Note: the PDK is modified. The flow below ran on IHP SG13G2 with a modified .lib file, in which the cells' delays, pin capacitances and power were randomly rescaled. The results are therefore not those of the original IHP SG13G2. The other PDK files (.lef, .gds, wire RC) are unchanged.

## config.mk

```make
export PLATFORM = ihp-sg13g2
export DESIGN_NAME = cpu
export DESIGN_NICKNAME = d
export VERILOG_FILES = /design/src/rtl/cpu.sv
export SDC_FILE = /design/constraint.sdc
export NUM_CORES = 1
export LEC_CHECK = 0
export ABC_AREA = 0
export BUFFER_PORTS_ARGS = -buffer_cell sg13g2_buf_2
export CAP_MARGIN = 20
export CORE_MARGIN = 18
export CORE_UTILIZATION = 40
export DETAILED_ROUTE_END_ITERATION = 16
export LIB_FILES = /design/modified/sg13g2_stdcell_typ_1p20V_25C.lib
export PLACE_DENSITY_LB_ADDON = 0.2
export SLEW_MARGIN = 40
export SYNTH_ARGS = -nofsm -noshare
export SYNTH_HDL_FRONTEND = slang
export SYNTH_SLANG_ARGS = --single-unit
```

## constraint.sdc

```tcl
create_clock -name clk -period 1.2 [get_ports clk]
set_input_delay 0.12 -clock clk [delete_from_list [all_inputs] [get_ports clk]]
set_output_delay 0.12 -clock clk [all_outputs]
set_load 0.05 [all_outputs]
```

## src/rtl/cpu.sv

```systemverilog
// ---------------------------------------------------------------------------
// cpu -- minimal 8-bit accumulator processor (Phase-1 adding machine)
//
// Fetches and executes instructions from an external 64-byte unified
// instruction/data memory. Every instruction takes three cycles:
// FETCH -> DECODE -> EXECUTE.
//
// Instruction word: [7:6] opcode, [5:0] operand address A
//   00 LOAD  AC <- M[A]
//   01 ADD   AC <- (AC + M[A]) mod 256
//   10 STORE M[A] <- AC
//   11 JUMP  PC <- A
//
// Ports
//   clk          in   1  system clock, rising-edge
//   rst          in   1  asynchronous active-high reset
//   data_bus_in  in   8  memory read data (combinational, same cycle)
//   rd_mem       out  1  memory read strobe
//   wr_mem       out  1  memory write strobe (memory captures on the
//                        rising edge that ends the cycle)
//   adr_bus      out  6  memory address
//   data_bus_out out  8  write data, always the accumulator
//
// Configuration macro CPU_HALT_EN: when defined, a JUMP to its own address
// enters a HALT state that idles the buses until reset. When undefined the
// self-jump just refetches the same instruction every three cycles.
// ---------------------------------------------------------------------------
module cpu (
  input  logic       clk,
  input  logic       rst,
  input  logic [7:0] data_bus_in,
  output logic       rd_mem,
  output logic       wr_mem,
  output logic [5:0] adr_bus,
  output logic [7:0] data_bus_out
);

  typedef enum logic [1:0] {
    S_FETCH   = 2'b00,
    S_DECODE  = 2'b01,
`ifdef CPU_HALT_EN
    S_EXECUTE = 2'b10,
    S_HALT    = 2'b11
`else
    S_EXECUTE = 2'b10
`endif
  } state_t;

  localparam logic [1:0] OP_LOAD  = 2'b00;
  localparam logic [1:0] OP_ADD   = 2'b01;
  localparam logic [1:0] OP_STORE = 2'b10;
  localparam logic [1:0] OP_JUMP  = 2'b11;

  state_t     r_state;
  logic [5:0] r_pc;
  logic [7:0] r_ir;
  logic [7:0] r_ac;

  state_t     w_state_nxt;
  logic [5:0] w_pc_nxt;
  logic [7:0] w_ir_nxt;
  logic [7:0] w_ac_nxt;
  logic       w_rd;
  logic       w_wr;
  logic [5:0] w_adr;

  logic [1:0] w_opcode;
  logic [5:0] w_operand;
  logic [7:0] w_sum;

  assign w_opcode  = r_ir[7:6];
  assign w_operand = r_ir[5:0];
  // Eight-bit add; the carry out is simply discarded.
  assign w_sum     = r_ac + data_bus_in;

`ifdef CPU_HALT_EN
  // PC has already been advanced past the jump during FETCH, so the jump's
  // own address is PC-1 (modulo 64).
  logic [5:0] w_pc_prev;
  logic       w_self_jump;
  assign w_pc_prev   = r_pc - 6'd1;
  assign w_self_jump = (w_operand == w_pc_prev);
`endif

  // State register
  always_ff @(posedge clk or posedge rst) begin
    if (rst) begin
      r_state <= S_FETCH;
      r_pc    <= '0;
      r_ir    <= '0;
      r_ac    <= '0;
    end else begin
      r_state <= w_state_nxt;
      r_pc    <= w_pc_nxt;
      r_ir    <= w_ir_nxt;
      r_ac    <= w_ac_nxt;
    end
  end

  // Next-state and bus decode
  always_comb begin
    w_state_nxt = r_state;
    w_pc_nxt    = r_pc;
    w_ir_nxt    = r_ir;
    w_ac_nxt    = r_ac;
    w_rd        = 1'b0;
    w_wr        = 1'b0;
    w_adr       = w_operand;

    case (r_state)
      S_FETCH: begin
        w_rd        = 1'b1;
        w_adr       = r_pc;
        w_ir_nxt    = data_bus_in;
        w_pc_nxt    = r_pc + 6'd1;   // wraps 63 -> 0 naturally
        w_state_nxt = S_DECODE;
      end

      S_DECODE: begin
        w_state_nxt = S_EXECUTE;
      end

      S_EXECUTE: begin
        w_state_nxt = S_FETCH;
        case (w_opcode)
          OP_LOAD: begin
            w_rd     = 1'b1;
            w_ac_nxt = data_bus_in;
          end
          OP_ADD: begin
            w_rd     = 1'b1;
            w_ac_nxt = w_sum;
          end
          OP_STORE: begin
            w_wr = 1'b1;
          end
          OP_JUMP: begin
            w_pc_nxt = w_operand;
`ifdef CPU_HALT_EN
            if (w_self_jump) begin
              w_state_nxt = S_HALT;
            end
`endif
          end
          default: begin
            w_state_nxt = S_FETCH;
          end
        endcase
      end

`ifdef CPU_HALT_EN
      S_HALT: begin
        // Parked until reset: buses idle, address shows the PC.
        w_adr       = r_pc;
        w_state_nxt = S_HALT;
      end
`endif

      default: begin
        w_state_nxt = S_FETCH;
      end
    endcase
  end

  // Reset forces every output low immediately, which also kills a write
  // strobe that was in flight when reset arrived.
  assign rd_mem       = w_rd & ~rst;
  assign wr_mem       = w_wr & ~rst;
  assign adr_bus      = rst ? 6'd0 : w_adr;
  assign data_bus_out = rst ? 8'd0 : r_ac;

endmodule

```

## ihp-sg13g2_excerpts/config.mk

```make
# From ihp-sg13g2/config.mk (excerpt)
# A value set with ?= is a default, which the design's own settings replace.
export DONT_USE_CELLS += \
sg13g2_lgcp_1 \
sg13g2_sighold \
sg13g2_slgcp_1 \
sg13g2_dfrbp_2
export IO_PLACER_V ?= Metal2
export IO_PLACER_H ?= Metal3
export CORE_MARGIN ?= 17.5
export PLACE_DENSITY ?= 0.65
export MIN_ROUTING_LAYER    ?= Metal2
export MAX_ROUTING_LAYER    ?= Metal5
```

## ihp-sg13g2_excerpts/tech.lef

```lef
# From ihp-sg13g2/lef/sg13g2_tech.lef (excerpt)
LAYER Metal1
  TYPE ROUTING ;
  DIRECTION HORIZONTAL ;
  PITCH 0.42 ;
  WIDTH 0.16 ;
END Metal1
LAYER Metal2
  TYPE ROUTING ;
  DIRECTION VERTICAL ;
  PITCH 0.48 ;
  WIDTH 0.20 ;
END Metal2
LAYER Metal3
  TYPE ROUTING ;
  DIRECTION HORIZONTAL ;
  PITCH 0.42 ;
  WIDTH 0.20 ;
END Metal3
LAYER Metal4
  TYPE ROUTING ;
  DIRECTION VERTICAL ;
  PITCH 0.48 ;
  WIDTH 0.20 ;
END Metal4
LAYER Metal5
  TYPE ROUTING ;
  DIRECTION HORIZONTAL ;
  PITCH 0.42 ;
  WIDTH 0.20 ;
END Metal5
# From ihp-sg13g2/lef/sg13g2_stdcell.lef (excerpt)
SITE CoreSite
  CLASS CORE ;
  SIZE 0.48 BY 3.78 ;
END CoreSite
```

## ihp-sg13g2_excerpts/setRC.tcl

```tcl
# From ihp-sg13g2/setRC.tcl (excerpt)
# kohm/um and pF/um, for estimates until the routed wires are extracted.
set_layer_rc -layer Metal2 -resistance 2.53519E-03 -capacitance 1.69121E-04
set_layer_rc -layer Metal3 -resistance 1.54329E-03 -capacitance 1.82832E-04
set_layer_rc -layer Metal4 -resistance 6.31424E-04 -capacitance 1.66454E-04
set_layer_rc -layer Metal5 -resistance 6.84051E-04 -capacitance 8.57431E-05
set_wire_rc -signal -resistance 2.07259E-03 -capacitance 1.73072E-04
set_wire_rc -clock -resistance 2.48603E-03 -capacitance 1.44812E-04
```

## ihp-sg13g2_excerpts/modified/cells.lib

```liberty
/* modified .lib (not the original values) */
/* Excerpt of the modified library that the flow read. Cells: for some kinds of gate, the type with
   the most total area after synthesis of run 1. It also covers part of the worst setup path after
   layout of run 1. Some of that path's arcs have their delay table, with only the index points near
   the path's slews and loads. Of an arc's conditions, only those that set its delay on the path are
   kept. The other tables are samples, cut to their first index points. Everything else is left out.
   */
/* /design/modified/sg13g2_stdcell_typ_1p20V_25C.lib (modified) */
library (sg13g2_stdcell_typ_1p20V_25C) {
  delay_model : table_lookup;
  capacitive_load_unit (1,pf);
  leakage_power_unit : "1pW";
  time_unit : "1ns";
  voltage_unit : "1V";
  input_threshold_pct_fall : 50;
  input_threshold_pct_rise : 50;
  nom_voltage : 1.2;
  output_threshold_pct_fall : 50;
  output_threshold_pct_rise : 50;
  slew_lower_threshold_pct_fall : 20;
  slew_lower_threshold_pct_rise : 20;
  slew_upper_threshold_pct_fall : 80;
  slew_upper_threshold_pct_rise : 80;
  power_lut_template (POWER_7x7ds1) {
    variable_1 : input_transition_time;
    variable_2 : total_output_net_capacitance;
  }
  lu_table_template (TIMING_DELAY_7x7ds1) {
    variable_1 : input_net_transition;
    variable_2 : total_output_net_capacitance;
  }
  power_lut_template (passive_POWER_7x1ds1) {
    variable_1 : input_transition_time;
  }
  cell (sg13g2_a21oi_1) {
    area : 9.072;
    cell_leakage_power : 202.624;
    pin (Y) {
      direction : "output";
      function : "!((A1*A2)+B1)";
      max_capacitance : 0.3;
      internal_power () {
        related_pin : "B1";
        rise_power (POWER_7x7ds1) {
          index_1 ("0.0186, 0.0966");
          index_2 ("0.001, 0.0234");
          values ( \
            "0.00222683, 0.00267113", \
            "0.0021678, 0.00242401" \
          );
        }
      }
    }
    pin (A1) {
      direction : "input";
      capacitance : 0.002381;
      rise_capacitance : 0.00235888;
      fall_capacitance : 0.00240312;
    }
    pin (A2) {
      direction : "input";
      capacitance : 0.0024091;
      rise_capacitance : 0.0024457;
      fall_capacitance : 0.0023725;
    }
    pin (B1) {
      direction : "input";
      capacitance : 0.00227385;
      rise_capacitance : 0.00232955;
      fall_capacitance : 0.00221815;
    }
  }
  cell (sg13g2_a21oi_2) {
    area : 14.5152;
    pin (Y) {
      direction : "output";
      function : "!((A1*A2)+B1)";
      max_capacitance : 0.6;
      timing () {
        related_pin : "A1";
        timing_sense : negative_unate;
        timing_type : combinational;
        cell_rise (TIMING_DELAY_7x7ds1) {
          index_1 ("0.0186, 0.0966");
          index_2 ("0.001, 0.0468");
          values ( \
            "0.0324438, 0.135675", \
            "0.0511464, 0.160279" \
          );
        }
      }
    }
    pin (A1) {
      direction : "input";
      capacitance : 0.0045923;
      rise_capacitance : 0.00454891;
      fall_capacitance : 0.00463569;
    }
    pin (A2) {
      direction : "input";
      capacitance : 0.00480342;
      rise_capacitance : 0.00487537;
      fall_capacitance : 0.00473147;
    }
    pin (B1) {
      direction : "input";
      capacitance : 0.00445569;
      rise_capacitance : 0.0045675;
      fall_capacitance : 0.00434386;
    }
  }
  cell (sg13g2_and3_1) {
    area : 12.7008;
    pin (X) {
      direction : "output";
      function : "(A*B*C)";
      max_capacitance : 0.3;
      timing () {
        related_pin : "A";
        timing_sense : positive_unate;
        timing_type : combinational;
        cell_fall (TIMING_DELAY_7x7ds1) {
          index_1 ("0.0186, 0.0966, 0.174");
          index_2 ("0.001, 0.0234");
          values ( \
            "0.0627443, 0.122054", \
            "0.0988482, 0.159689", \
            "0.121994, 0.184566" \
          );
        }
      }
    }
    pin (A) {
      direction : "input";
      capacitance : 0.00245965;
      rise_capacitance : 0.00245274;
      fall_capacitance : 0.00246655;
    }
    pin (B) {
      direction : "input";
      capacitance : 0.00243898;
      rise_capacitance : 0.00247983;
      fall_capacitance : 0.00239812;
    }
    pin (C) {
      direction : "input";
      capacitance : 0.00244681;
      rise_capacitance : 0.00249931;
      fall_capacitance : 0.0023943;
    }
  }
  cell (sg13g2_and4_1) {
    area : 14.5152;
    cell_leakage_power : 349.391;
    pin (X) {
      direction : "output";
      function : "(A*B*C*D)";
      max_capacitance : 0.3;
    }
    pin (A) {
      direction : "input";
      capacitance : 0.00229868;
      rise_capacitance : 0.00228571;
      fall_capacitance : 0.00231165;
    }
    pin (B) {
      direction : "input";
      capacitance : 0.00242092;
      rise_capacitance : 0.00245435;
      fall_capacitance : 0.00238747;
    }
    pin (C) {
      direction : "input";
      capacitance : 0.00241645;
      rise_capacitance : 0.00245892;
      fall_capacitance : 0.00237399;
    }
    pin (D) {
      direction : "input";
      capacitance : 0.00242418;
      rise_capacitance : 0.0024758;
      fall_capacitance : 0.00237254;
    }
  }
  cell (sg13g2_buf_1) {
    area : 7.2576;
    cell_leakage_power : 270.277;
    pin (X) {
      direction : "output";
      function : "A";
      max_capacitance : 0.3;
      timing () {
        related_pin : "A";
        timing_sense : positive_unate;
        timing_type : combinational;
        cell_fall (TIMING_DELAY_7x7ds1) {
          index_1 ("0.0186, 0.0966, 0.174, 0.3294");
          index_2 ("0.001, 0.0234");
          values ( \
            "0.06113, 0.125154", \
            "0.0991583, 0.164878", \
            "0.122288, 0.189618", \
            "0.153961, 0.225723" \
          );
        }
      }
    }
    pin (A) {
      direction : "input";
      capacitance : 0.00217285;
      rise_capacitance : 0.00220102;
      fall_capacitance : 0.00214469;
    }
  }
  cell (sg13g2_dfrbpq_1) {
    area : 48.9888;
    cell_leakage_power : 781.089;
    pin (Q) {
      direction : "output";
      function : "IQ";
      max_capacitance : 0.3;
    }
    pin (CLK) {
      direction : "input";
      capacitance : 0.00296356;
      rise_capacitance : 0.0031772;
      fall_capacitance : 0.0027143;
      internal_power () {
        rise_power (passive_POWER_7x1ds1) {
          index_1 ("0.0186, 0.0966, 0.174");
          values ( \
            "0.00972118, 0.00938124, 0.00940447" \
          );
        }
      }
    }
    pin (D) {
      direction : "input";
      capacitance : 0.00151899;
      rise_capacitance : 0.0015082;
      fall_capacitance : 0.0015298;
    }
    pin (RESET_B) {
      direction : "input";
      capacitance : 0.00544273;
      rise_capacitance : 0.00545335;
      fall_capacitance : 0.00543387;
    }
    ff (IQ,IQN) {
      clear : "RESET_B'";
      clocked_on : "CLK";
      next_state : "D";
    }
  }
  cell (sg13g2_dfrbpq_2) {
    area : 50.8032;
    pin (Q) {
      direction : "output";
      function : "IQ";
      max_capacitance : 0.6;
      timing () {
        related_pin : "CLK";
        timing_sense : non_unate;
        timing_type : rising_edge;
        cell_fall (TIMING_DELAY_7x7ds1) {
          index_1 ("0.0186, 0.0966");
          index_2 ("0.001, 0.0468");
          values ( \
            "0.130101, 0.178752", \
            "0.159411, 0.208006" \
          );
        }
      }
    }
    pin (CLK) {
      direction : "input";
      capacitance : 0.00297359;
      rise_capacitance : 0.0031876;
      fall_capacitance : 0.00272391;
    }
    pin (D) {
      direction : "input";
      capacitance : 0.00152291;
      rise_capacitance : 0.00151226;
      fall_capacitance : 0.00153357;
    }
    pin (RESET_B) {
      direction : "input";
      capacitance : 0.00548987;
      rise_capacitance : 0.00550096;
      fall_capacitance : 0.00548064;
    }
    ff (IQ,IQN) {
      clear : "RESET_B'";
      clocked_on : "CLK";
      next_state : "D";
    }
  }
  cell (sg13g2_inv_1) {
    area : 5.4432;
    cell_leakage_power : 88.2045;
    pin (Y) {
      direction : "output";
      function : "!(A)";
      max_capacitance : 0.3;
      timing () {
        related_pin : "A";
        timing_sense : negative_unate;
        timing_type : combinational;
        cell_rise (TIMING_DELAY_7x7ds1) {
          index_1 ("0.0186, 0.0966");
          index_2 ("0.001, 0.0234, 0.039");
          values ( \
            "0.0203591, 0.0840479, 0.126856", \
            "0.0394351, 0.126105, 0.170619" \
          );
        }
      }
    }
    pin (A) {
      direction : "input";
      capacitance : 0.00249468;
      rise_capacitance : 0.0025397;
      fall_capacitance : 0.00244967;
    }
  }
  cell (sg13g2_mux2_1) {
    area : 18.144;
    cell_leakage_power : 549.336;
    pin (X) {
      direction : "output";
      function : "(!S*A0)+(S*A1)";
      max_capacitance : 0.3;
      timing () {
        related_pin : "S";
        timing_sense : negative_unate;
        timing_type : combinational;
        when : "(A0 * !A1)";
        cell_rise (TIMING_DELAY_7x7ds1) {
          index_1 ("0.0186, 0.0966");
          index_2 ("0.001, 0.0234, 0.039");
          values ( \
            "0.136363, 0.218069, 0.269615", \
            "0.175658, 0.257487, 0.309049" \
          );
        }
      }
    }
    pin (A0) {
      direction : "input";
      capacitance : 0.00211322;
      rise_capacitance : 0.00214549;
      fall_capacitance : 0.00208094;
    }
    pin (A1) {
      direction : "input";
      capacitance : 0.0021923;
      rise_capacitance : 0.00222444;
      fall_capacitance : 0.00216016;
    }
    pin (S) {
      direction : "input";
      capacitance : 0.00383824;
      rise_capacitance : 0.00387341;
      fall_capacitance : 0.00380306;
    }
  }
  cell (sg13g2_nand2_1) {
    area : 7.2576;
    cell_leakage_power : 125.931;
    pin (Y) {
      direction : "output";
      function : "!(A*B)";
      max_capacitance : 0.3;
      internal_power () {
        related_pin : "B";
        rise_power (POWER_7x7ds1) {
          index_1 ("0.0186, 0.0966, 0.174");
          index_2 ("0.001, 0.0234");
          values ( \
            "0.00182224, 0.00196007", \
            "0.00167973, 0.0018329", \
            "0.00178841, 0.00177529" \
          );
        }
      }
    }
    pin (A) {
      direction : "input";
      capacitance : 0.00242418;
      rise_capacitance : 0.00245922;
      fall_capacitance : 0.00238914;
    }
    pin (B) {
      direction : "input";
      capacitance : 0.00250162;
      rise_capacitance : 0.00260067;
      fall_capacitance : 0.00240257;
    }
  }
  cell (sg13g2_nand3b_1) {
    area : 12.7008;
    pin (Y) {
      direction : "output";
      function : "!(!A_N*B*C)";
      max_capacitance : 0.3;
      timing () {
        related_pin : "A_N";
        timing_sense : positive_unate;
        timing_type : combinational;
        cell_rise (TIMING_DELAY_7x7ds1) {
          index_1 ("0.0186, 0.0966, 0.174");
          index_2 ("0.001, 0.0234");
          values ( \
            "0.0658895, 0.1434", \
            "0.106016, 0.184286", \
            "0.1315, 0.2103" \
          );
        }
      }
    }
    pin (A_N) {
      direction : "input";
      capacitance : 0.00186695;
      rise_capacitance : 0.00189212;
      fall_capacitance : 0.00184178;
    }
    pin (B) {
      direction : "input";
      capacitance : 0.0024974;
      rise_capacitance : 0.00258618;
      fall_capacitance : 0.0024086;
    }
    pin (C) {
      direction : "input";
      capacitance : 0.00251147;
      rise_capacitance : 0.00261337;
      fall_capacitance : 0.00240957;
    }
  }
  cell (sg13g2_nor2_1) {
    area : 7.2576;
    cell_leakage_power : 208.138;
    pin (Y) {
      direction : "output";
      function : "!(A+B)";
      max_capacitance : 0.3;
      timing () {
        related_pin : "A";
        timing_sense : negative_unate;
        timing_type : combinational;
        cell_rise (TIMING_DELAY_7x7ds1) {
          index_1 ("0.0186, 0.0966");
          index_2 ("0.001, 0.0234, 0.039");
          values ( \
            "0.0390115, 0.160813, 0.244307", \
            "0.0610179, 0.189757, 0.273533" \
          );
        }
      }
    }
    pin (A) {
      direction : "input";
      capacitance : 0.00304068;
      rise_capacitance : 0.00301218;
      fall_capacitance : 0.00306918;
    }
    pin (B) {
      direction : "input";
      capacitance : 0.00291906;
      rise_capacitance : 0.00299277;
      fall_capacitance : 0.00284534;
    }
  }
  cell (sg13g2_o21ai_1) {
    area : 9.072;
    cell_leakage_power : 279.874;
    pin (Y) {
      direction : "output";
      function : "!((A1+A2)*B1)";
      max_capacitance : 0.3;
      timing () {
        related_pin : "B1";
        timing_sense : negative_unate;
        timing_type : combinational;
        when : "(!A1 * A2)";
        cell_fall (TIMING_DELAY_7x7ds1) {
          index_1 ("0.0186, 0.0966");
          index_2 ("0.001, 0.0234");
          values ( \
            "0.0210674, 0.0865405", \
            "0.0354099, 0.113784" \
          );
        }
      }
    }
    pin (A1) {
      direction : "input";
      capacitance : 0.00330412;
      rise_capacitance : 0.0033949;
      fall_capacitance : 0.00321334;
    }
    pin (A2) {
      direction : "input";
      capacitance : 0.00327379;
      rise_capacitance : 0.00345699;
      fall_capacitance : 0.00309059;
    }
    pin (B1) {
      direction : "input";
      capacitance : 0.00314544;
      rise_capacitance : 0.00323363;
      fall_capacitance : 0.00305725;
    }
  }
  cell (sg13g2_or2_1) {
    area : 9.072;
    cell_leakage_power : 220.598;
    pin (X) {
      direction : "output";
      function : "(A+B)";
      max_capacitance : 0.3;
      timing () {
        related_pin : "A";
        timing_sense : positive_unate;
        timing_type : combinational;
        cell_rise (TIMING_DELAY_7x7ds1) {
          index_1 ("0.0186, 0.0966, 0.174");
          index_2 ("0.001, 0.0234");
          values ( \
            "0.0484754, 0.105213", \
            "0.0804361, 0.137624", \
            "0.101047, 0.158983" \
          );
        }
      }
    }
    pin (A) {
      direction : "input";
      capacitance : 0.001975;
      rise_capacitance : 0.00196744;
      fall_capacitance : 0.00198255;
    }
    pin (B) {
      direction : "input";
      capacitance : 0.0018377;
      rise_capacitance : 0.00187917;
      fall_capacitance : 0.00179622;
    }
  }
}
```

# results with the modified .lib
=== Cells and area after synthesis of run 1, for the excerpt's cell types ===
{| class="wikitable"
|+ Instances and area
! cell type !! count !! area of all instances (um^2)
|-
| dfrbpq_1 || 24 || 1175.7
|-
| a21oi_1 || 24 || 217.7
|-
| nand2_1 || 28 || 203.2
|-
| o21ai_1 || 22 || 199.6
|-
| nor2_1 || 21 || 152.4
|-
| mux2_1 || 7 || 127.0
|-
| inv_1 || 16 || 87.1
|-
| buf_1 || 8 || 58.1
|-
| a21oi_2 || 2 || 29.0
|-
| and4_1 || 2 || 29.0
|-
| nand3b_1 || 2 || 25.4
|-
| or2_1 || 2 || 18.1
|-
| and3_1 || 1 || 12.7
|-
| types not in the excerpt (16) || 60 || 645.9
|-
| total || 219 || 2981.0
|}

=== Cell delays on the worst setup path of the routed design of run 1 ===
Loads are pin plus wire capacitance. Wire resistance can move a delay away from a plain table lookup.

* Path kind: register -> register
* Launch clock arrival: 0.2268 ns

{| class="wikitable"
|+ Arcs
! cell type !! pins !! edges !! wire delay to the input (ns) !! input transition (ns) !! fanout !! output load (pF) !! arc delay (ns)
|-
| dfrbpq_2 || CLK to Q || rise to fall || 0.0000 || 0.0558 || 4 || 0.0146 || 0.1585
|-
| and3_1 || A to X || fall to fall || 0.0003 || 0.0277 || 2 || 0.0066 || 0.0817
|-
| a21o_2 || B1 to X || fall to fall || 0.0001 || 0.0333 || 3 || 0.0160 || 0.1120
|-
| a21oi_2 || A1 to Y || fall to rise || 0.0002 || 0.0368 || 2 || 0.0087 || 0.0543
|-
| nand3_1 || C to Y || rise to fall || 0.0001 || 0.0501 || 4 || 0.0128 || 0.1680
|-
| buf_1 || A to X || fall to fall || 0.0000 || 0.1524 || 1 || 0.0049 || 0.1275
|-
| mux2_1 || S to X || fall to rise || 0.0000 || 0.0342 || 1 || 0.0032 || 0.1524
|-
| nand3b_1 || A_N to Y || rise to rise || 0.0000 || 0.0414 || 1 || 0.0052 || 0.0921
|-
| o21ai_1 || B1 to Y || rise to fall || 0.0000 || 0.0578 || 1 || 0.0046 || 0.0398
|-
| a221oi_1 || B1 to Y || fall to rise || 0.0000 || 0.0352 || 1 || 0.0026 || 0.0878
|}

* Arrival: 1.3017 ns
* Data required time: 1.3301 ns
* Path slack: 0.0284 ns

# results with the modified .lib
==> metrics.md, run 1 <==
| Metric | Value |
|---|---|
| Outcome | `completed` |
| Share of the synthesized area in the top cell type | `39.4%` |
| Simple-gate share of the synthesized area | `29.2%` |
| Via density | `5.90` |
| Die area | `15000 µm²` |
| Io pins | `26` |
| Sink Count | `24` |
| Worst-Skew Late Latency | `230 ps` |
| N_taps | `0` |
| Mapped Nets | `229` |
| DRC viols | `0` |
| Synthesized instance count | `219` |
| Dominant cell type by area after synthesis | `dfrbpq_1` |
| CP Class | `reg -> reg` |
| FF-to-FF setup slack | `30 ps` |
| Largest family of logic cells by synthesized area | `simple AND/OR/NAND/NOR gates` |
| Core area | `7150 µm²` |
| Pin count of the biggest net entering global routing | `9` |
| Highest Clock Rate | `854 MHz` |
| Startpoint types | `flip-flop` |
| H-tree levels | `2` |
| Total GRT Usage | `5.85%` |
| FF+latch count, synth | `24` |
| Worst Clk Skew | `9.83 ps` |
| Detailed Place HPWL | `4830 µm` |
| Total CTS buffers | `5` |
| PD cells | `621 nW/µm²` |
| VDD IR-drop max | `3.96 mV` |
| First-pass GRT wire length | `9780 µm` |
| Initial antenna violation count | `0` |
| Row count | `22` |
| Die Height | `122 µm` |
| Layout cell share with drive strength beyond 1 | `17.6%` |
| Leakage power | `474 nW` |
| Number of buffers added on ports | `25` |
| Post-synthesis sequential area ratio | `39.4%` |
| WHS | `96.6 ps` |
| Final hold violations | `0` |
| Post-synthesis mux area share | `4.93%` |
| Final period util | `97.6%` |
| FILL cells | `446` |
| Vias in the first global route | `1697` |
| Avg Inst Size Synth | `13.6 µm²` |
| Commonest non-fill, non-tap cells in the layout | `42 x buf_1, 27 x nand2_1, 25 x buf_2, 23 x a21oi_1, 22 x o21ai_1` |
| # hold bufs at CTS | `0` |
| Post-synthesis cell area | `2980 µm²` |
| Finish-stage setup viols | `0` |
| # diodes | `0` |
| CTS root buf | `buf_4` |
| Max-fanout violation count | `0` |
| CTS tree | `built` |
| Rel. slew slack | `91.6%` |
| # nets final | `296` |
| Die Wd | `122 µm` |
| Clock-pin slew on the worst setup and hold paths | `60 ps` |
| Hold crit path type | `in -> reg` |
| Core Util, Final | `50.2%` |
| Via count | `1677` |
| Layout area overhead | `20.2%` |
| Area of the multi-input gates | `1660 µm²` |
| Drt wl/cell | `21.4 µm` |
| Fin area | `3580 µm²` |
| Register area | `1180 µm²` |
| Initial DRC count | `88` |
| RSZ-0062 raised after global routing | `true` |
| Crit path max fanout | `4` |
| Max-slew violation count | `0` |
| Total Routed Length | `6070 µm` |
| Largest cells by area after synthesis | `dfrbpq_1 39%, a21oi_1 7.3%, nand2_1 6.8%` |
| Grt ovf | `0` |
| First-pass DRT Iterations | `4` |
| Synth Warn # | `1` |
| Slew @ Worst Pin | `210 ps` |
| DP Area | `3420 µm²` |
| CTS Buffer Depth | `2` |
| Required @ worst endpoint | `1330 ps` |
| XOR/XNOR Fraction of Synth Area | `0%` |
| Max_cap viols | `0` |
| CP arrival | `1300 ps` |
| Worst setup EP type | `flip-flop` |
| Routability cong. | `0.482` |
| Routed Antenna Nets | `0` |
| Commonest non-fill, non-tap cell in the layout | `buf_1` |
| Post-route minimum period | `1170 ps` |
| Initial core utilization | `41.7%` |
| Compound-Gate Fraction of Synth Area | `20.3%` |
| Post-synth cell types | `29` |
final timing paths:
check / from / cells past startpoint / endpoint
setup reg to reg: r_ac[0]$_DFFE_PP0P_ / 9 / r_ac[5]$_DFFE_PP0P_
max in group asynchronous: rst / 3 / r_ir[3]$_DFFE_PP0P_
min in group asynchronous: rst / 2 / r_ir[0]$_DFFE_PP0P_
hold reg to reg: r_pc[0]$_DFFE_PP0P_ / 1 / r_pc[0]$_DFFE_PP0P_
hold / removal: data_bus_in[7] / 3 / r_ir[7]$_DFFE_PP0P_
setup / recovery: r_ac[0]$_DFFE_PP0P_ / 9 / r_ac[5]$_DFFE_PP0P_
critical path: stages (launching register included):
cell and delay [ps]:
dfrbpq_2 160, and3_1 80, a21o_2 110, a21oi_2 50, nand3_1 170, buf_1 130
mux2_1 150, nand3b_1 90, o21ai_1 40, a221oi_1 90
logic make-up (layout without fill, tap and decap cells):
logic type / after synthesis / after routing
compound gates: 60 / 60
buf+inv: 27 / 92
flops: 24 / 24
mux: 8 / 8
simple gates: 100 / 100
cell type report:
type | count | area share (%)
multi-input combinational | 168 | 46.2
sequential | 24 | 33.0
timing repair buffer | 70 | 16.1
inverter | 17 | 2.73
clock buffer | 5 | 2.03
sequential cells by signal (all words and copies together), names as in the netlist:
signal	cells
r_pc	6
r_ir	8
r_state	2
r_ac	8
synth_stat cells:
| master | n |
|---|---|
| mux2_2 | 1 |
| buf_8 | 1 |
| buf_1 | 8 |
| a22oi_1 | 2 |
| and3_1 | 1 |
| nand3_1 | 11 |
| inv_2 | 1 |
| nand3b_1 | 2 |
| nor4_1 | 5 |
| dfrbpq_1 | 24 |
| a21o_2 | 1 |
| or2_1 | 2 |
| nor3_1 | 16 |
| a21o_1 | 5 |
| buf_2 | 1 |
| nand2_1 | 28 |
| nor2b_1 | 7 |
| mux2_1 | 7 |
| nand2b_1 | 1 |
| or3_1 | 1 |
| a21oi_2 | 2 |
| a21oi_1 | 24 |
| inv_1 | 16 |
| nor4_2 | 1 |
| o21ai_1 | 22 |
| nor2_1 | 21 |
| and4_1 | 2 |
| nand4_1 | 2 |
| a221oi_1 | 4 |
where the power goes:
part | internal, mW | switching [mW]
Combinational | 0.274 | 0.415
Clock | 0.0969 | 0.178
Sequential | 1.15 | 0.110
metrics by stage:
step / worst slack, ps / power (mW) / TNS, ps / std cells
2_1_floorplan: 38.4 / 1.74 / 0 / 219
3_3_place_gp: -35.5 / 1.92 / -35.5 / 275
3_5_place_dp: -78.1 / 1.93 / -78.1 / 275
4_1_cts: 10.8 / 2.21 / 0 / 283
5_1_grt: -49.9 / 2.37 / -76.0 / 284
6_report: 28.4 / 2.23 / 0 / 284
per-layer routing:
metal | share of wire (%) | wire [µm] | track usage (%) | vias to the layer above
Metal1 | - | - | - | 921
Metal2 | 57 | 3460 | 15.2 | 740
Metal3 | 42 | 2550 | 8.93 | 16
Metal4 | 1.2 | 70 | 0 | 0
Metal5 | 0 | 0 | 0 | -
timing repair:
action | in CTS | in global routing
endpoints found under the setup margin | 2 | 10
pin swaps | 1 | 5
gates resized for setup | 0 | 14
setup buffers | 3 | 1
No activity file was read; power rests on OpenSTA's default activity.
==> run 2: changes to the inputs <==
- BUFFER_PORTS_ARGS: -buffer_cell sg13g2_buf_2 -> default
- DONT_BUFFER_PORTS: default -> 1
# results with the modified .lib
==> run 2 against run 1 <==
Clock power is essentially flat. Non-clock buffer count is 29 lower. Combinational power fell by 8.8%. Worst hold slack got worse by 83 ps. Routed wire length decreased by 1.2%. Worst setup slack better by 37 ps. Via count decreased by 3.2%. Global-route usage is 0.19 points lower. Sequential power about the same. Maximum frequency grew 3.3%. Power is 2.4% lower. Critical endpoint unchanged.
==> metrics.md, run 2 (same netlist as run 1, synthesis figures left out) <==
| Metric | Value |
|---|---|
| Outcome | `completed` |
| Slew @ Worst Pin | `416 ps` |
| Layout area overhead | `16.7%` |
| Worst path slowest cell | `mux2_1` |
| Number of buffers added on ports | `0` |
| DRC viols | `0` |
| PD cells | `624 nW/µm²` |
| Sink Count | `24` |
| Via density | `6.36` |
| CTS tree | `built` |
| Wire length on Metal3 | `2590 µm` |
| Total GRT Usage | `5.66%` |
| FILL cells | `444` |
| CTS root buf | `buf_4` |
| Worst setup EP type | `flip-flop` |
| Initial core utilization | `41.7%` |
| Startpoint types | `flip-flop` |
| Metal2 Routed Length | `3260 µm` |
| Register area | `1180 µm²` |
| Regs by FF count | `r_ac: 8 flops, r_ir: 8 flops, r_pc: 6 flops` |
| DP Area | `3240 µm²` |
| Initial antenna violation count | `0` |
| Die area | `15000 µm²` |
| Area of the multi-input gates | `1650 µm²` |
| RSZ-0062 raised after global routing | `true` |
| Die Height | `122 µm` |
| Routability cong. | `0.491` |
| Via count | `1623` |
| Required @ worst endpoint | `1330 ps` |
| Total CTS buffers | `5` |
| Final hold violations | `0` |
| N_taps | `0` |
| CP arrival | `1270 ps` |
| Max-slew violation count | `0` |
| CTS Buffer Depth | `2` |
| VDD IR-drop max | `3.95 mV` |
| Pin count of the biggest net entering global routing | `18` |
| Die Wd | `122 µm` |
| Total Routed Length | `6000 µm` |
| Hold path depth | `2` |
| Fin area | `3480 µm²` |
| Detailed Place HPWL | `4650 µm` |
| # diodes | `0` |
| CP max stage delay | `160 ps` |
| Layout cell share with drive strength beyond 1 | `11.8%` |
| Final period util | `94.5%` |
| CP cell instances | `a21o_1 -> a21o_2 -> a21oi_2 -> nand3_1 -> buf_2 -> mux2_1 -> nand3b_1 -> o21ai_1 -> a221oi_1` |
| Clock-pin slew on the worst setup and hold paths | `60 ps` |
| First-pass GRT wire length | `9350 µm` |
| Commonest non-fill, non-tap cell in the layout | `nand2_1` |
| Metal4 wire len | `159 µm` |
| RR Startpoint | `r_ac[0]$_DFFE_PP0P_` |
| First-pass DRT Iterations | `4` |
| Post-route minimum period | `1130 ps` |
| H-tree levels | `2` |
| Commonest non-fill, non-tap cells in the layout | `28 x nand2_1, 24 x a21oi_1, 24 x buf_1, 22 x o21ai_1, 22 x dfrbpq_1` |
| Rel. slew slack | `83.4%` |
| R2R depth | `9` |
| Initial DRC count | `98` |
| # nets final | `267` |
| Max_cap viols | `0` |
| Worst-Skew Late Latency | `230 ps` |
| Row count | `22` |
| Highest Clock Rate | `881 MHz` |
| Core area | `7150 µm²` |
| Crit path max fanout | `3` |
| Routed Antenna Nets | `0` |
| Worst Clk Skew | `8.70 ps` |
| CP Class | `reg -> reg` |
| Hold crit path type | `in -> reg` |
| Hold path endpoint | `r_ir[2]$_DFFE_PP0P_` |
| Vias in the first global route | `1536` |
| Max-fanout violation count | `0` |
| Finish-stage setup viols | `0` |
| Io pins | `26` |
| Worst R2R End | `r_ac[5]$_DFFE_PP0P_` |
| Drt wl/cell | `23.5 µm` |
| WHS | `13.8 ps` |
| Grt ovf | `0` |
| Leakage power | `496 nW` |
| Worst Hold Launch | `data_bus_in[2]` |
| FF-to-FF setup slack | `70 ps` |
-- run 2: cell types whose count changed in the layout (fill, tap and decap cells not counted), sizes merged --
cell,previous run,this run
dlygate4sd3,0,6
buf,75,40
-- run 2: power by group --
part           total [mW]  switching [mW]  internal, mW
Clock               0.273           0.176        0.0969
Sequential           1.27           0.119          1.15
Combinational       0.629           0.376         0.253
Total                2.17           0.670          1.50
-- run 2: timing repair --
action	in CTS	in global routing
pin swaps	0	2
hold buffers	6	0
resized for setup	1	11
endpoints found under the hold margin	9	0
setup buffers	0	3
endpoints found under the setup margin	1	11
-- run 2: final cells by class --
class | count | share of cell area, %
flip-flops and latches | 24 | 33.9
inverters | 17 | 2.76
multi-input cells | 168 | 47.3
clock buffers | 5 | 2.09
repair buffers | 41 | 13.9
-- run 2: routing by layer --
layer | share of wire [%] | up-vias | global-route usage, %
Metal1 | - | 864 | -
Metal2 | 54 | 725 | 13.9
Metal3 | 43 | 34 | 9.28
Metal4 | 2.6 | 0 | 0
Metal5 | 0 | - | 0
-- run 2: stage by stage --
stage | power (mW) | utilization (%) | setup TNS (ps) | setup slack [ps] | std cells
after global routing | 2.30 | 48.7 | -4.19 | -4.19 | 255
after floorplan | 1.74 | - | 0 | 38.4 | 219
after global placement | 1.88 | 45.4 | 0 | 36.8 | 241
after CTS | 2.17 | 47.8 | 0 | 11.6 | 252
final | 2.17 | 48.7 | 0 | 65.5 | 255
after detailed placement | 1.88 | 45.4 | 0 | 37.7 | 241
-- run 2: worst max path at each step --
stage / startpoint / endpoint / slack [ps] / cells after the start
2_1_floorplan: r_ir[6]$_DFFE_PP0P_ / wr_mem / 40 / 3
3_3_place_gp: r_ac[4]$_DFFE_PP0P_ / r_ac[7]$_DFFE_PP0P_ / 40 / 8
3_5_place_dp: r_ac[4]$_DFFE_PP0P_ / r_ac[7]$_DFFE_PP0P_ / 40 / 8
4_1_cts: r_ac[4]$_DFFE_PP0P_ / r_ac[7]$_DFFE_PP0P_ / 10 / 8
5_1_grt: r_ac[0]$_DFFE_PP0P_ / r_ac[5]$_DFFE_PP0P_ / -4 / 9
6_report: r_ac[0]$_DFFE_PP0P_ / r_ac[5]$_DFFE_PP0P_ / 70 / 9
-- run 2: worst max-delay path: cells and delay by family, from the launching register on --
kind                   cells  cell delay [ps]
AO/OA/AOI/OAI              5              360
buffers and inverters      1              130
flip-flops                 1              150
multiplexers               1              160
AND/OR/NAND/NOR            2              220
==> run 3: changes to the inputs <==
- HOLD_SLACK_MARGIN: default -> 0.06
# results with the modified .lib
==> run 3 against run 2 <==
Die area did not move. Clock-buffer cell count did not move. Non-clock buffer count rose by 5. Maximum frequency fell by 0.29%. Sequential share of layout area fell by 0.68 points. Clock skew barely moved. Utilization rose by 0.99 points. Final cell count rose by 2.0%. Cell area rose by 2.0%. Worst hold slack improved by 62 ps. Critical path type unchanged.
==> metrics.md, run 3 (same netlist as run 1, synthesis figures left out) <==
| Metric | Value |
|---|---|
| Finish-stage setup viols | `0` |
| # nets final | `272` |
| Die Height | `122 µm` |
| CTS tree | `built` |
| Layout area overhead | `19.1%` |
| Required @ worst endpoint | `1330 ps` |
| Max-fanout violation count | `0` |
| DP Area | `3240 µm²` |
| Crit path max fanout | `3` |
| Die area | `15000 µm²` |
| VDD IR-drop max | `4.63 mV` |
| RSZ-0062 raised after global routing | `true` |
| Sink Count | `24` |
| Commonest non-fill, non-tap cells in the layout | `28 x nand2_1, 24 x a21oi_1, 24 x buf_1, 22 x o21ai_1, 22 x dfrbpq_1` |
| N_taps | `0` |
| Via count | `1648` |
| CTS root buf | `buf_4` |
| Number of buffers added on ports | `0` |
| Drt wl/cell | `23.7 µm` |
| TNS Setup | `0 ps` |
| Io pins | `26` |
| Initial core utilization | `41.7%` |
| Hold path depth | `2` |
| Routed Antenna Nets | `0` |
| Max_cap viols | `0` |
| First-pass DRT Iterations | `4` |
| Grt ovf | `0` |
| Initial DRC count | `89` |
| Core Util, Final | `49.7%` |
| Layout cell share with drive strength beyond 1 | `11.2%` |
| Outcome | `completed` |
| PD cells | `615 nW/µm²` |
| Post-route minimum period | `1140 ps` |
| Vias in the first global route | `1566` |
| Final Power | `2.18 mW` |
| Leakage power | `491 nW` |
| First-pass GRT wire length | `9500 µm` |
| Core area | `7150 µm²` |
| Startpoint types | `flip-flop` |
| Pin count of the biggest net entering global routing | `18` |
| # diodes | `0` |
| Final period util | `94.8%` |
| CP arrival | `1270 ps` |
| Row count | `22` |
| Clock-pin slew on the worst setup and hold paths | `60 ps` |
| Highest Clock Rate | `879 MHz` |
| Max-slew violation count | `0` |
| Routability cong. | `0.491` |
| DRC viols | `0` |
| Final setup margin | `62.3 ps` |
| Hold crit path type | `in -> reg` |
| Rel. slew slack | `83.4%` |
| Detailed Place HPWL | `4650 µm` |
| Worst slack at placement | `37.7 ps` |
| Initial antenna violation count | `0` |
| Commonest non-fill, non-tap cell in the layout | `nand2_1` |
| Slew @ Worst Pin | `415 ps` |
| CTS Buffer Depth | `2` |
| Regs by FF count | `r_ac: 8 flops, r_ir: 8 flops, r_pc: 6 flops` |
| Final hold violations | `0` |
| Total Routed Length | `6150 µm` |
| Die Wd | `122 µm` |
| H-tree levels | `2` |
| Fin area | `3550 µm²` |
| Worst setup EP type | `flip-flop` |
| R2R depth | `9` |
| Worst Clk Skew | `8.71 ps` |
| Worst-Skew Late Latency | `230 ps` |
| Total CTS buffers | `5` |
| CP Class | `reg -> reg` |
| Via density | `6.34` |
| Total GRT Usage | `5.72%` |
## run 3: worst paths after layout
path	startpoint	to	slack, ps
max in group asynchronous	rst	r_state[0]$_DFF_PP0_	720
max reg2reg	r_ac[0]$_DFFE_PP0P_	r_ac[5]$_DFFE_PP0P_	60
min in group asynchronous	rst	r_ir[7]$_DFFE_PP0P_	140
min	data_bus_in[7]	r_ac[7]$_DFFE_PP0P_	80
min reg2reg	r_pc[0]$_DFFE_PP0P_	r_pc[0]$_DFFE_PP0P_	230
max	r_ac[0]$_DFFE_PP0P_	r_ac[5]$_DFFE_PP0P_	60
## run 3: worst max-delay path, stage by stage, from the launching register on
cell and delay (ps):
dfrbpq_1 150, a21o_1 100, a21o_2 110, a21oi_2 50
nand3_1 130, buf_2 130, mux2_1 160, nand3b_1 90
o21ai_1 40, a221oi_1 80
## run 3: report_power, final
part	internal [mW]	switching [mW]	total, mW
logic	0.259	0.378	0.637
clock network	0.0969	0.177	0.275
registers	1.15	0.120	1.27
## run 3: routing by layer
metal	vias to the layer above	track usage [%]	wire (µm)
Metal1	874	-	-
Metal2	736	13.9	3290
Metal3	38	9.45	2690
Metal4	0	0	171
Metal5	-	0	0
## run 3: area by class of cell
class                      instances  area (µm²)
timing repair buffer              46         566
sequential                        24        1180
multi-input combinational        168        1640
clock buffer                       5        72.6
fill                             439        3590
inverter                          17        96.2
## run 3: repair_timing
item,CTS,global route
resized for setup,1,10
pin swaps,0,2
setup endpoints to repair,1,11
hold buffers,11,0
setup buffers,0,3
hold endpoints to repair,14,0
## run 3: through the flow
| stage | std cells | hold slack [ps] |
|---|---|---|
| after CTS | 257 | 68.8 |
| after global routing | 260 | 72.2 |
| after global placement | 241 | 205 |
| final | 260 | 76.2 |
| after detailed placement | 241 | 210 |
| after floorplan | 219 | 201 |
